`src/rtl/dac7611_scheduler.sv`:
```
// Arbitrates 12-bit code requests from NREQ producers and serialises the winner onto a DAC7611.
// Define DAC_FIXED_PRIO_EN for fixed priority (lowest index wins); default is round-robin.
module dac7611_scheduler #(
    parameter int NREQ      = 4,
    parameter int HALF_PER  = 2,
    parameter int LD_SETUP  = 1,
    parameter int LD_WIDTH  = 2,
    parameter int CLR_WIDTH = 2,
    parameter int GAP       = 1
) (
    input  logic                 clk,
    input  logic                 reset,
    input  logic [NREQ-1:0]      req_valid,
    input  logic [12*NREQ-1:0]   req_data,
    output logic [NREQ-1:0]      req_ready,
    input  logic                 clr_req,
    output logic                 busy,
    output logic [2:0]           grant_id,
    output logic [3:0]           dac_signals_15
);

    typedef enum logic [2:0] {
        S_IDLE,
        S_SHIFT,
        S_LDSET,
        S_LOAD,
        S_CLEAR,
        S_GAP
    } state_t;

    localparam int CW = 16;
    localparam logic [CW-1:0] C_BIT_LAST   = CW'(2*HALF_PER - 1);
    localparam logic [CW-1:0] C_HALF       = CW'(HALF_PER);
    localparam logic [CW-1:0] C_LDSET_LAST = CW'(LD_SETUP - 1);
    localparam logic [CW-1:0] C_LOAD_LAST  = CW'(LD_WIDTH - 1);
    localparam logic [CW-1:0] C_CLR_LAST   = CW'(CLR_WIDTH - 1);
    localparam logic [CW-1:0] C_GAP_LAST   = CW'(GAP - 1);

    state_t          r_state;
    logic [CW-1:0]   r_cnt;
    logic [3:0]      r_bit;
    logic [11:0]     r_sh;
    logic [3:0]      r_pins;
    logic            r_busy;
    logic [2:0]      r_gid;
    logic            r_clr_pend;
`ifndef DAC_FIXED_PRIO_EN
    logic [2:0]      r_rr;
`endif

    logic            w_found;
    logic [2:0]      w_win;
    logic            w_take_clr;
    logic            w_accept;
    logic [11:0]     w_code;
    logic [CW-1:0]   w_cnt_nxt;

    always_comb begin
        w_found = 1'b0;
        w_win   = '0;
`ifdef DAC_FIXED_PRIO_EN
        for (int i = NREQ - 1; i >= 0; i--) begin
            if (req_valid[i]) begin
                w_found = 1'b1;
                w_win   = 3'(i);
            end
        end
`else
        // Scan from the pointer upwards, wrapping, and take the first valid requester.
        for (int k = 0; k < NREQ; k++) begin
            if (!w_found && req_valid[(int'(r_rr) + k) % NREQ]) begin
                w_found = 1'b1;
                w_win   = 3'((int'(r_rr) + k) % NREQ);
            end
        end
`endif
    end

    assign w_take_clr = r_clr_pend | clr_req;
    assign w_accept   = (r_state == S_IDLE) && !w_take_clr && w_found;
    assign req_ready  = w_accept ? (NREQ'(1) << w_win) : '0;
    assign w_code     = req_data[12*w_win +: 12];
    assign w_cnt_nxt  = r_cnt + 1'b1;

    always_ff @(posedge clk) begin
        if (reset) begin
            r_state    <= S_IDLE;
            r_cnt      <= '0;
            r_bit      <= '0;
            r_pins     <= 4'b1111;
            r_busy     <= 1'b0;
            r_gid      <= '0;
            r_clr_pend <= 1'b0;
`ifndef DAC_FIXED_PRIO_EN
            r_rr       <= '0;
`endif
        end else begin
            // Clears arriving while busy collapse into one pending request.
            if (clr_req && r_state != S_IDLE)
                r_clr_pend <= 1'b1;
            case (r_state)
                S_IDLE: begin
                    r_pins <= 4'b1111;
                    r_cnt  <= '0;
                    if (w_take_clr) begin
                        r_state    <= S_CLEAR;
                        r_clr_pend <= 1'b0;
                        r_busy     <= 1'b1;
                        r_pins     <= 4'b1110;
                    end else if (w_found) begin
                        r_state <= S_SHIFT;
                        r_sh    <= w_code;
                        r_bit   <= 4'd11;
                        r_gid   <= w_win;
                        r_busy  <= 1'b1;
                        r_pins  <= {1'b0, w_code[11], 2'b11};
`ifndef DAC_FIXED_PRIO_EN
                        r_rr    <= (w_win == 3'(NREQ - 1)) ? 3'd0 : w_win + 3'd1;
`endif
                    end
                end
                S_SHIFT: begin
                    if (r_cnt == C_BIT_LAST) begin
                        r_cnt <= '0;
                        if (r_bit == 4'd0) begin
                            r_state <= S_LDSET;
                            r_pins  <= 4'b1111;
                        end else begin
                            r_bit  <= r_bit - 4'd1;
                            r_sh   <= {r_sh[10:0], 1'b0};
                            r_pins <= {1'b0, r_sh[10], 2'b11};
                        end
                    end else begin
                        r_cnt  <= w_cnt_nxt;
                        r_pins <= {(w_cnt_nxt >= C_HALF), r_sh[11], 2'b11};
                    end
                end
                S_LDSET: begin
                    if (r_cnt == C_LDSET_LAST) begin
                        r_cnt   <= '0;
                        r_state <= S_LOAD;
                        r_pins  <= 4'b1101;
                    end else begin
                        r_cnt <= w_cnt_nxt;
                    end
                end
                S_LOAD: begin
                    if (r_cnt == C_LOAD_LAST) begin
                        r_cnt   <= '0;
                        r_state <= S_GAP;
                        r_pins  <= 4'b1111;
                    end else begin
                        r_cnt <= w_cnt_nxt;
                    end
                end
                S_CLEAR: begin
                    if (r_cnt == C_CLR_LAST) begin
                        r_cnt   <= '0;
                        r_state <= S_GAP;
                        r_pins  <= 4'b1111;
                    end else begin
                        r_cnt <= w_cnt_nxt;
                    end
                end
                S_GAP: begin
                    r_pins <= 4'b1111;
                    if (r_cnt == C_GAP_LAST) begin
                        r_cnt   <= '0;
                        r_state <= S_IDLE;
                        r_busy  <= 1'b0;
                    end else begin
                        r_cnt <= w_cnt_nxt;
                    end
                end
                default: begin
                    r_state <= S_IDLE;
                    r_pins  <= 4'b1111;
                end
            endcase
        end
    end

    assign busy           = r_busy;
    assign grant_id       = r_gid;
    assign dac_signals_15 = r_pins;

endmodule

```
`config.mk`:
```
export PLATFORM = asap7
export DESIGN_NAME = dac7611_scheduler
export DESIGN_NICKNAME = d
export VERILOG_FILES = /design/src/rtl/dac7611_scheduler.sv
export SDC_FILE = /design/constraint.sdc
export NUM_CORES = 1
export LEC_CHECK = 0
export ABC_AREA = 0
export BUFFER_PORTS_ARGS = -buffer_cell BUFx2_ASAP7_75t_R
export CAP_MARGIN = 20
export CORE_ASPECT_RATIO = 1.2
export CORE_MARGIN = 0.75
export CORE_UTILIZATION = 57
export CORNER = TC
export CTS_CLUSTER_DIAMETER = 8
export DETAILED_ROUTE_END_ITERATION = 7
export GPL_ROUTABILITY_DRIVEN = 0
export GPL_TIMING_DRIVEN = 1
export PLACE_DENSITY = 0.93
export SLEW_MARGIN = 5
export SYNTH_ARGS = -nofsm -noshare
export SYNTH_HDL_FRONTEND = slang
export SYNTH_SLANG_ARGS = --single-unit
```
`constraint.sdc`:
```
# times in ps, capacitances in fF
create_clock -name clk -period 344 [get_ports clk]
set_input_delay 68.8 -clock clk [delete_from_list [all_inputs] [get_ports clk]]
set_output_delay 68.8 -clock clk [all_outputs]
set_load 5 [all_outputs]
```
==> run metrics, run 1 <==
vias in the first global route 3594; fin crit period 370 ps; Netlist cell types 39; failing checks negative setup slack; post-synth top area cell DFFHQNx1; number of max-cap violations 0; CTS Buffer Depth 2; per-cell routed wire length 1.67 um; Cell Area, Synth 45.4 um^2; Yosys warning total 1; ys flop type DFFHQNx1; Switch Pwr 377 uW; I/O Buffers 65; Placed Cells 529; Non-Filler Instances approximately 550; min-delay src reset; Synth top cells by count 62 x INVx1, 49 x AO21x1, 45 x DFFHQNx1; # IOs 67; Sw Share 40.9%; Async SR Flop Fraction 0%; critical path arrival 301 ps; Power Total about 920 uW; # diodes 0; # clock sinks 45; fmax 2700 MHz; slowest CP cell DFFHQNx1; Rel. slew slack 68.0%; average instance area after synthesis 0.116 um^2; most common cell in the netlist INVx1; share of post-route cells with drive strength above 1 36.6%; worst hold path type input port to flop; GRT Overall Usage 10.6%; status finished with violations; Reg clk slew, reported paths 44 ps; core footprint 78.7 um^2; Die Area 109 um^2; max-slew violation count 0; Syn Inst Count 393; final wirelength 914 um; dpl cell area 52.5 um^2; Post-Layout Inst Area approximately 55 um^2; antenna viol nets, final 0; Clk pwr share 11.1%; Clock Latency Late Sink 57 ps; Internal 545 uW; dpl ws approximately 9.8 ps; total CTS buffers 5; max layer used M5; Flop pwr share 30.2%; M4 wire len 81 um; slowest cell delay on critical path 77 ps; CP Cell Sequence AND2x2, AO21x1, AO221x2, OR2x2, NOR2x1, BUFx3; DP HPWL 697 um; Final setup violation count 4; Pleak 48.7 nW; synth top area cells DFFHQNx1 29%, AO21x1 9.4%, INVx1 6.0%; Rows 36; Final Hold Viols 0; GRT Residual Overflow 0; largest net degree at the start of global routing 17; chip width 9.65 um; crit share post-route 108%; CTS tree built; clock skew approximately 6.3 ps; sequential element share of the synthesized area 28.9%; Die Height 11.3 um; RSZ-0062 raised after global routing yes; Synth top area share 28.9%; Cell Pwr Density 16800 nW/um^2; Critical Path Source Type flop; Setup crit start r_rr[1]; #FFs+latches synth 45; M2 WL approximately 320 um; critical path class flop to output port; Tightest Pin Transition 103 ps; Worst Path Required 275 ps; Starting Density 57.7%; vias post-DR 3744; DR DRC count 0; Comb power frac 58.7%; top fanout value on the critical path 6; Area Overhead vs Synth 21.0%; 1st-pass router iterations 3; Max VDD drop slightly above 0.006 V; wire length on M3 496 um; Setup WS post-layout -26.0 ps; worst hold margin 45.3 ps; Final nets 529; crit end category output port; Net Count, Synth 448; r2r startpoint r_cnt[13]; root buf cell BUFx2; Max H-tree Level 2; first-pass GRT wire length 1500 um; via-per-instance ratio 6.84; DRT iter0 DRCs 71
metrics by stage:
| step | util, % | setup TNS, ps |
|---|---|---|
| after floorplan | - | 0 |
| final | 69.9 | -83.4 |
| after global routing | 69.9 | -120 |
| after global placement | 66.7 | 0 |
| after CTS | 68.9 | -76.2 |
| after detailed placement | 66.7 | 0 |
registers in the layout, indices dropped and copies added (netlist names):
signal / cells
dac_signals_15: 4
r_bit: 4
r_cnt: 16
grant_id: 2
r_sh: 12
r_clr_pend: 1
r_state: 3
busy: 1
r_rr: 2
repair_timing:
action,4_1_cts,5_1_grt
hold buffers,0,0
gates cloned,1,0
gates resized for setup,6,6
setup buffers,5,4
pin swaps,1,2
setup endpoints to repair,4,17
power by group through the flow:
stage               Combinational (mW)  Sequential (mW)  Clock [mW]
floorplan                        0.452            0.273           0
CTS                              0.526            0.277       0.101
detailed placement               0.511            0.284           0
global placement                 0.501            0.284           0
global route                     0.566            0.281       0.105
finish                           0.541            0.278       0.102
cells in the final DEF (no fill, tap or decap), drive strengths merged, types with 5 or more instances in the layout:
master / instances
AND4: 10
OA21: 8
NAND2: 29
OAI21: 9
OR2: 10
OAI22: 5
XNOR2: 6
AND2: 12
OR4: 7
AND3: 26
AOI221: 10
OA211: 21
OR3: 12
NOR2: 20
AO21: 49
DFFHQN: 45
AND5: 7
INV: 64
BUF: 105
critical path: cells and delay by family, from the launching register on:
family | cells | cell delay, ps
flops | 1 | 77
simple gates | 3 | 76
compound gates | 2 | 64
buf+inv | 1 | 26
final timing paths:
kind                            slack (ps)  depth (start not counted)           end
worst max-delay path                   -26                          6  req_ready[1]
worst min-delay path                    45                          2      r_bit[1]
worst max register to register           8                          7       r_sh[0]
worst min register to register          51                          1       r_sh[0]
logic make-up (layout without fill, tap and decap cells):
logic type	count (synthesis)	count (layout)	share of synthesized area (%)
XOR/XNOR	8	8	2.86
other	1	1	0.0962
buffers and inverters	87	169	10.5
AO/OA/AOI/OAI	114	114	29.0
flip-flops	45	45	28.9
AND/OR/NAND/NOR	138	138	28.6
layer usage:
metal,GRT usage [%],vias to the layer above
M7,0,-
M6,0,0
M5,2.49,0
M4,3.42,28
M3,24.1,225
M2,20.6,1969
M1,-,1522
cell type report:
class	instances	area, um^2
inverter	63	2.77
sequential	45	13.1
tie	1	0.0437
tap	72	2.10
clock buffer	7	0.919
fill	364	23.7
multi-input combinational	260	27.7
timing repair buffer	98	8.28
clock inverter	1	0.0729
No activity file was read; power rests on OpenSTA's default activity.
==> run 2, diff against run 1 <==
--- a/config.mk
+++ b/config.mk
@@ -17,6 +17,7 @@
 export GPL_ROUTABILITY_DRIVEN = 0
 export GPL_TIMING_DRIVEN = 1
 export PLACE_DENSITY = 0.93
+export SKIP_CTS_REPAIR_TIMING = 1
 export SLEW_MARGIN = 5
 export SYNTH_ARGS = -nofsm -noshare
 export SYNTH_HDL_FRONTEND = slang
==> constraint.sdc (replaced) <==
# times in ps, capacitances in fF
create_clock -name clk -period 402 [get_ports clk]
set_input_delay 80.4 -clock clk [delete_from_list [all_inputs] [get_ports clk]]
set_output_delay 80.4 -clock clk [all_outputs]
set_load 5 [all_outputs]
==> run 2 against run 1 <==
The run now ends clean. Clock power is 13% lower. First-iteration DRC count rose by 4.2%. Hold slack better by 3.6 ps. Highest routed layer unchanged.
==> run metrics, run 2 (synthesis gave the netlist of run 1 again) <==
Final setup violation count 0 (-4); Rel. slew slack 67.1% (-0.83 points); crit end category output port; Rows 36 (unchanged); critical path arrival 312 ps (+11 ps); critical path class flop to output port; status complete, no violations; Placed Cells 511 (-3.4%); antenna viol nets, final 0 (unchanged); fin crit period 393 ps; vias in the first global route 3446 (-4.1%); Largest regs r_cnt (16), r_sh (12); via-per-instance ratio 6.83 (-0.27%); Area Overhead vs Synth 15.0%; Cell Pwr Density 14300 nW/um^2 (-15%); Worst Path Required 322 ps (+46 ps); number of max-cap violations 0 (unchanged); Post-Layout Inst Area 52.3 um^2 (-5.0%); DP HPWL 661 um (-5.2%); Pleak 43.7 nW (-10%); share of post-route cells with drive strength above 1 33.6% (-3.0 points); I/O Buffers 65 (unchanged); Non-Filler Instances 524 (-4.2%); 1st-pass router iterations 4 (+1); GRT Overall Usage 9.83% (-0.73 points); chip width 9.65 um (unchanged); root buf cell BUFx2; # diodes 0 (unchanged); largest net degree at the start of global routing 49 (+32); Max VDD drop 0.00471 V (-22%); most frequent cells in the layout 70 x BUFx2, 62 x INVx1, 49 x AO21x1; first-pass GRT wire length 1430 um (-4.9%); CP Cell Sequence AND3x1, AND3x1, AND3x1, BUFx2; Critical Path Source Type flop; # IOs 67 (unchanged); final wirelength 846 um (-7.4%); dpl cell area 50.8 um^2 (-3.3%); vias post-DR 3577 (-4.5%); CTS tree built; Die Area 109 um^2 (unchanged); GRT Residual Overflow 0 (unchanged); Tightest Pin Transition 105 ps (+2.65 ps); core footprint 78.7 um^2 (unchanged); total CTS buffers 5 (unchanged); Setup WS post-layout 9.36 ps (+35.4 ps); max-slew violation count 0 (unchanged); per-cell routed wire length 1.61 um (-3.4%); Starting Density 57.7% (unchanged); M4 usage 3.03% (-0.39 points); slowest cell delay on critical path 85 ps (+8 ps); Largest Register r_cnt; worst hold margin 49.0 ps (+3.65 ps); Clock Latency Late Sink 58 ps (about the same); worst hold path type flop to flop; Final Core Density 66.4% (-3.5 points); clock skew 7.62 ps (+1.33 ps); top fanout value on the critical path 10 (+4); DRT iter0 DRCs 74 (+4.2%); dpl ws 47.1 ps (+37.3 ps); # clock sinks 45 (unchanged); max reg flops 16 (unchanged); fillcell total 381 (+4.7%); fmax 2550 MHz; Reg clk slew, reported paths 43 ps (about the same); GR peak layer M3; Final Hold Viols 0 (unchanged); M2 GRT Util 20.6% (-0.041 points); Power Total 747 uW (-19%); crit-path leading delay family simple AND/OR/NAND/NOR gates; Max H-tree Level 2 (unchanged); M3 GRT Util 21.7% (-2.4 points); slowest CP cell DFFHQNx2; Critical Path Most Common Cell AND3x1; crit share post-route 97.7%; CTS Buffer Depth 2 (unchanged); Buffers & Inverters on Critical Path 1 (unchanged); Final nets 506 (-4.3%); Die Height 11.3 um (unchanged); commonest non-fill, non-tap cell in the layout BUFx2; final setup TNS 0 ps (+83.4 ps); DR DRC count 0 (unchanged)
run 2: changes by cell type in the layout (fill, tap and decap cells not counted):
cell	previous run	this run
DFFHQNx1	44	42
DFFHQNx2	1	3
AND5x1	6	7
BUFx3	30	9
BUFx12f	2	0
AND5x2	1	0
BUFx2	66	70
BUFx6f	4	1
BUFx4	1	0
run 2: layer usage:
metal  up-vias  wire length [um]
M4          25                76
M6           0                 0
M2        1891               302
M3         185               451
M1        1476                 -
M5           0                15
M7           -                 0
run 2: path summary, 6_finish.rpt:
kind	depth (start not counted)	slack (ps)	endpoint	start
max reg2reg	7	46	r_sh[9]	r_cnt[10]
max	4	9	req_ready[0]	r_state[1]
min	1	49	r_sh[0]	r_sh[0]
min reg2reg	1	49	r_sh[0]	r_sh[0]
run 2: cell type report:
cell class | count | area [um^2] | area share [%]
clock buffer | 7 | 0.919 | 1.76
clock inverter | 1 | 0.0729 | 0.140
inverter | 63 | 2.77 | 5.30
multi-input combinational | 260 | 27.5 | 52.7
sequential | 45 | 13.2 | 25.2
tap | 72 | 2.10 | 4.02
tie | 1 | 0.0437 | 0.0837
timing repair buffer | 75 | 5.67 | 10.9
run 2: power by group:
group,internal [mW],switching [mW]
sequential,0.203,0.0388
clock,0.0429,0.0456
combinational,0.188,0.229
total,0.434,0.313
==> run 3, diff against run 2 <==
--- a/config.mk
+++ b/config.mk
@@ -5,18 +5,19 @@
 export SDC_FILE = /design/constraint.sdc
 export NUM_CORES = 1
 export LEC_CHECK = 0
-export ABC_AREA = 0
+export ABC_AREA = 1
 export BUFFER_PORTS_ARGS = -buffer_cell BUFx2_ASAP7_75t_R
 export CAP_MARGIN = 20
 export CORE_ASPECT_RATIO = 1.2
 export CORE_MARGIN = 0.75
-export CORE_UTILIZATION = 57
+export CORE_UTILIZATION = 58
 export CORNER = TC
 export CTS_CLUSTER_DIAMETER = 8
 export DETAILED_ROUTE_END_ITERATION = 7
 export GPL_ROUTABILITY_DRIVEN = 0
 export GPL_TIMING_DRIVEN = 1
-export PLACE_DENSITY = 0.93
+export PLACE_DENSITY = 0.92
+export REMOVE_ABC_BUFFERS = 1
 export SKIP_CTS_REPAIR_TIMING = 1
 export SLEW_MARGIN = 5
 export SYNTH_ARGS = -nofsm -noshare
==> run 3 against run 2 <==
The flow now finishes with violations (negative setup slack). Clock skew down 1.1 ps. Largest power group unchanged. Critical endpoint is now req_ready[1]. Utilization grew 5.4 points. Highest routed layer unchanged. Hold slack worse by 8.1 ps.
==> run metrics, run 3 <==
status finished with violations; failing checks negative setup slack; fillcell total 399 (+4.7%); Worst Path Required 322 ps (about the same); Max H-tree Level 2 (unchanged); GRT Overall Usage 10.4% (+0.56 points); largest net degree at the start of global routing 25 (-49%); Final Core Density 71.7% (+5.4 points); Final nets 643 (+27%); R2R cell count 15 (+8); Area Overhead vs Synth 19.8%; DRT iter0 DRCs 87 (+18%); max-slew violation count 0 (unchanged); Rows 39 (+8.3%); root buf cell BUFx2; fmax 2200 MHz (-14%); # IOs 67 (unchanged); chip width 10.5 um (+9.2%); Max VDD drop 0.0103 V (+120%); Rel. slew slack 64.8% (-2.3 points); CTS Buffer Depth 2 (unchanged); WHS Endpoint r_sh[0]; Critical Path Source Type flop; ys flop type DFFHQNx1; DR DRC count 0 (unchanged); top fanout value on the critical path 5 (-5); Largest Register r_cnt; dpl cell area 63.5 um^2 (+25%); Yosys warning total 1 (unchanged); # diodes 0 (unchanged); Starting Density 59.9% (+2.2 points); M2 WL 413 um (+37%); commonest non-fill, non-tap cell in the layout NAND2x1; most frequent cells in the layout 69 x NAND2x1, 66 x BUFx2, 52 x INVx1; fin crit period 454 ps (+61.3 ps); Largest regs r_cnt (16), r_sh (12); Reg clk slew, reported paths 47 ps (+4 ps); average instance area after synthesis 0.114 um^2 (-1.1%); Pleak 62.1 nW (+42%); clock skew 6.50 ps (-1.12 ps); worst hold margin 40.9 ps (-8.08 ps); first-pass GRT wire length 1830 um (+28%); Tightest Pin Transition 113 ps (+7.44 ps); most common cell in the netlist NAND2x1; Die Area 130 um^2 (+19%); Clock Latency Late Sink 58 ps (about the same); Netlist cell types 33 (-15%); reg-to-reg endpoint r_sh[7]; Cell Pwr Density 20500 nW/um^2 (+43%); antenna viol nets, final 0 (unchanged); r2r startpoint r_rr[0]; final wirelength 1220 um (+45%); RSZ-0062 raised after global routing yes; max reg flops 16 (unchanged); worst reg-to-reg setup slack 4 ps (-42 ps); crit end category output port; wire length on M3 667 um (+48%); Async SR Flop Fraction 0% (unchanged); # clock sinks 45 (unchanged); via-per-instance ratio 6.79 (-0.49%); Die Height 12.3 um (+9.4%); Syn Inst Count 497 (+26%); vias in the first global route 4199 (+22%); Cell Area, Synth 56.9 um^2 (+25%); 1st-pass router iterations 4 (unchanged); share of post-route cells with drive strength above 1 36.3% (+2.7 points); M4 wire len 116 um (+53%); GRT Residual Overflow 0 (unchanged); post-synth top area cell DFFHQNx1; sequential element share of the synthesized area 23.1% (-5.8 points); synth top area cells DFFHQNx1 23%, NAND2x1 11%, AOI21x1 10%; Final setup violation count 4 (+4); total CTS buffers 5 (unchanged); Final Hold Viols 0 (unchanged); Post-Layout Inst Area 68.1 um^2 (+30%); per-cell routed wire length 1.84 um (+14%); min-delay src req_data[36]; Worst Hold Depth 3 (+2); #FFs+latches synth 45 (unchanged); Synth top area share 23.1% (-5.8 points); I/O Buffers 65 (unchanged); crit share post-route 113% (+15 points); DP HPWL 841 um (+27%); vias post-DR 4531 (+27%); Setup WS post-layout -52.0 ps (-61.3 ps); core footprint 95.0 um^2 (+21%); Synth top cells by count 70 x NAND2x1, 54 x INVx1, 51 x NOR2x1; critical path class flop to output port; worst hold path type input port to flop; critical path arrival 374 ps (+61 ps); number of max-cap violations 0 (unchanged); CTS tree built
-- run 3: changes by cell type after synthesis, moves of 21 or more --
cell / change
OAI21x1: +29
NOR2x1: +33
OA211x2: -21
OA21x2: +22
NAND2x1: +41
AO21x1: -33
AND2x2: +23
AOI21x1: +46
-- run 3: cell type report --
class                      instances  area [um^2]  share of cell area, %
clock buffer                       8         1.68                   2.46
inverter                          58         2.83                   4.15
multi-input combinational        373         39.3                   57.7
sequential                        45         13.1                   19.3
tap                               78         2.27                   3.34
tie                                1       0.0437                 0.0642
timing repair buffer             103         8.70                   12.8
timing repair inverter             1        0.146                  0.214
-- run 3: metrics by stage --
stage	setup WS, ps	instances	power, mW	TNS (ps)
2_1_floorplan	-136	477	0.997	-1829
3_3_place_gp	2.84	637	1.12	0
3_5_place_dp	-4.92	637	1.14	-21.7
4_1_cts	-68.9	645	1.27	-329
5_1_grt	-62.1	667	1.44	-277
6_report	-52.0	667	1.39	-200
-- run 3: worst max path at each step --
stage,startpoint,end,slack (ps),cells after the start
floorplan,r_rr[0],req_ready[1],-136,9
global placement,req_valid[1],r_sh[10],3,15
detailed placement,req_valid[1],r_sh[7],-5,15
CTS,r_rr[0],req_ready[2],-69,12
global route,r_rr[0],req_ready[1],-62,10
finish,r_rr[0],req_ready[1],-52,11
-- run 3: cells by family (layout without fill, tap and decap cells) --
group	Yosys count	count (layout)	share of synthesized area (%)
AOI/OAI and AO/OA	143	143	28.4
xor gates and xnor gates	12	12	3.38
buffers and inverters	78	170	8.28
DFF	45	45	23.1
other	1	1	0.0769
and+or+nand+nor	218	218	36.8
-- run 3: critical path, stage by stage, from the launching register on --
cell and delay (ps):
DFFHQNx1 71, BUFx3 32, NAND2x1 26, INVx2 18
NOR2x2 15, NAND2x2 12, BUFx3 20, OAI21x1 27
INVx1 23, AND2x2 30, AND2x4 20, BUFx6f 19
-- run 3: metal layers --
metal  global-route usage [%]  up-vias  part of all wire, %
M2                       22.3     2429                   34
M1                          -     1801                    -
M3                       23.4      261                   54
M6                          0        0                    0
M4                       2.25       40                  9.5
M5                       1.91        0                  2.2
M7                          0        -                    0
-- run 3: power breakdown --
group,internal (mW),leakage [nW],switching [mW]
clock,0.0865,2.49,0.0472
sequential,0.209,10.1,0.0331
combinational,0.398,49.6,0.621
total,0.693,62.1,0.701
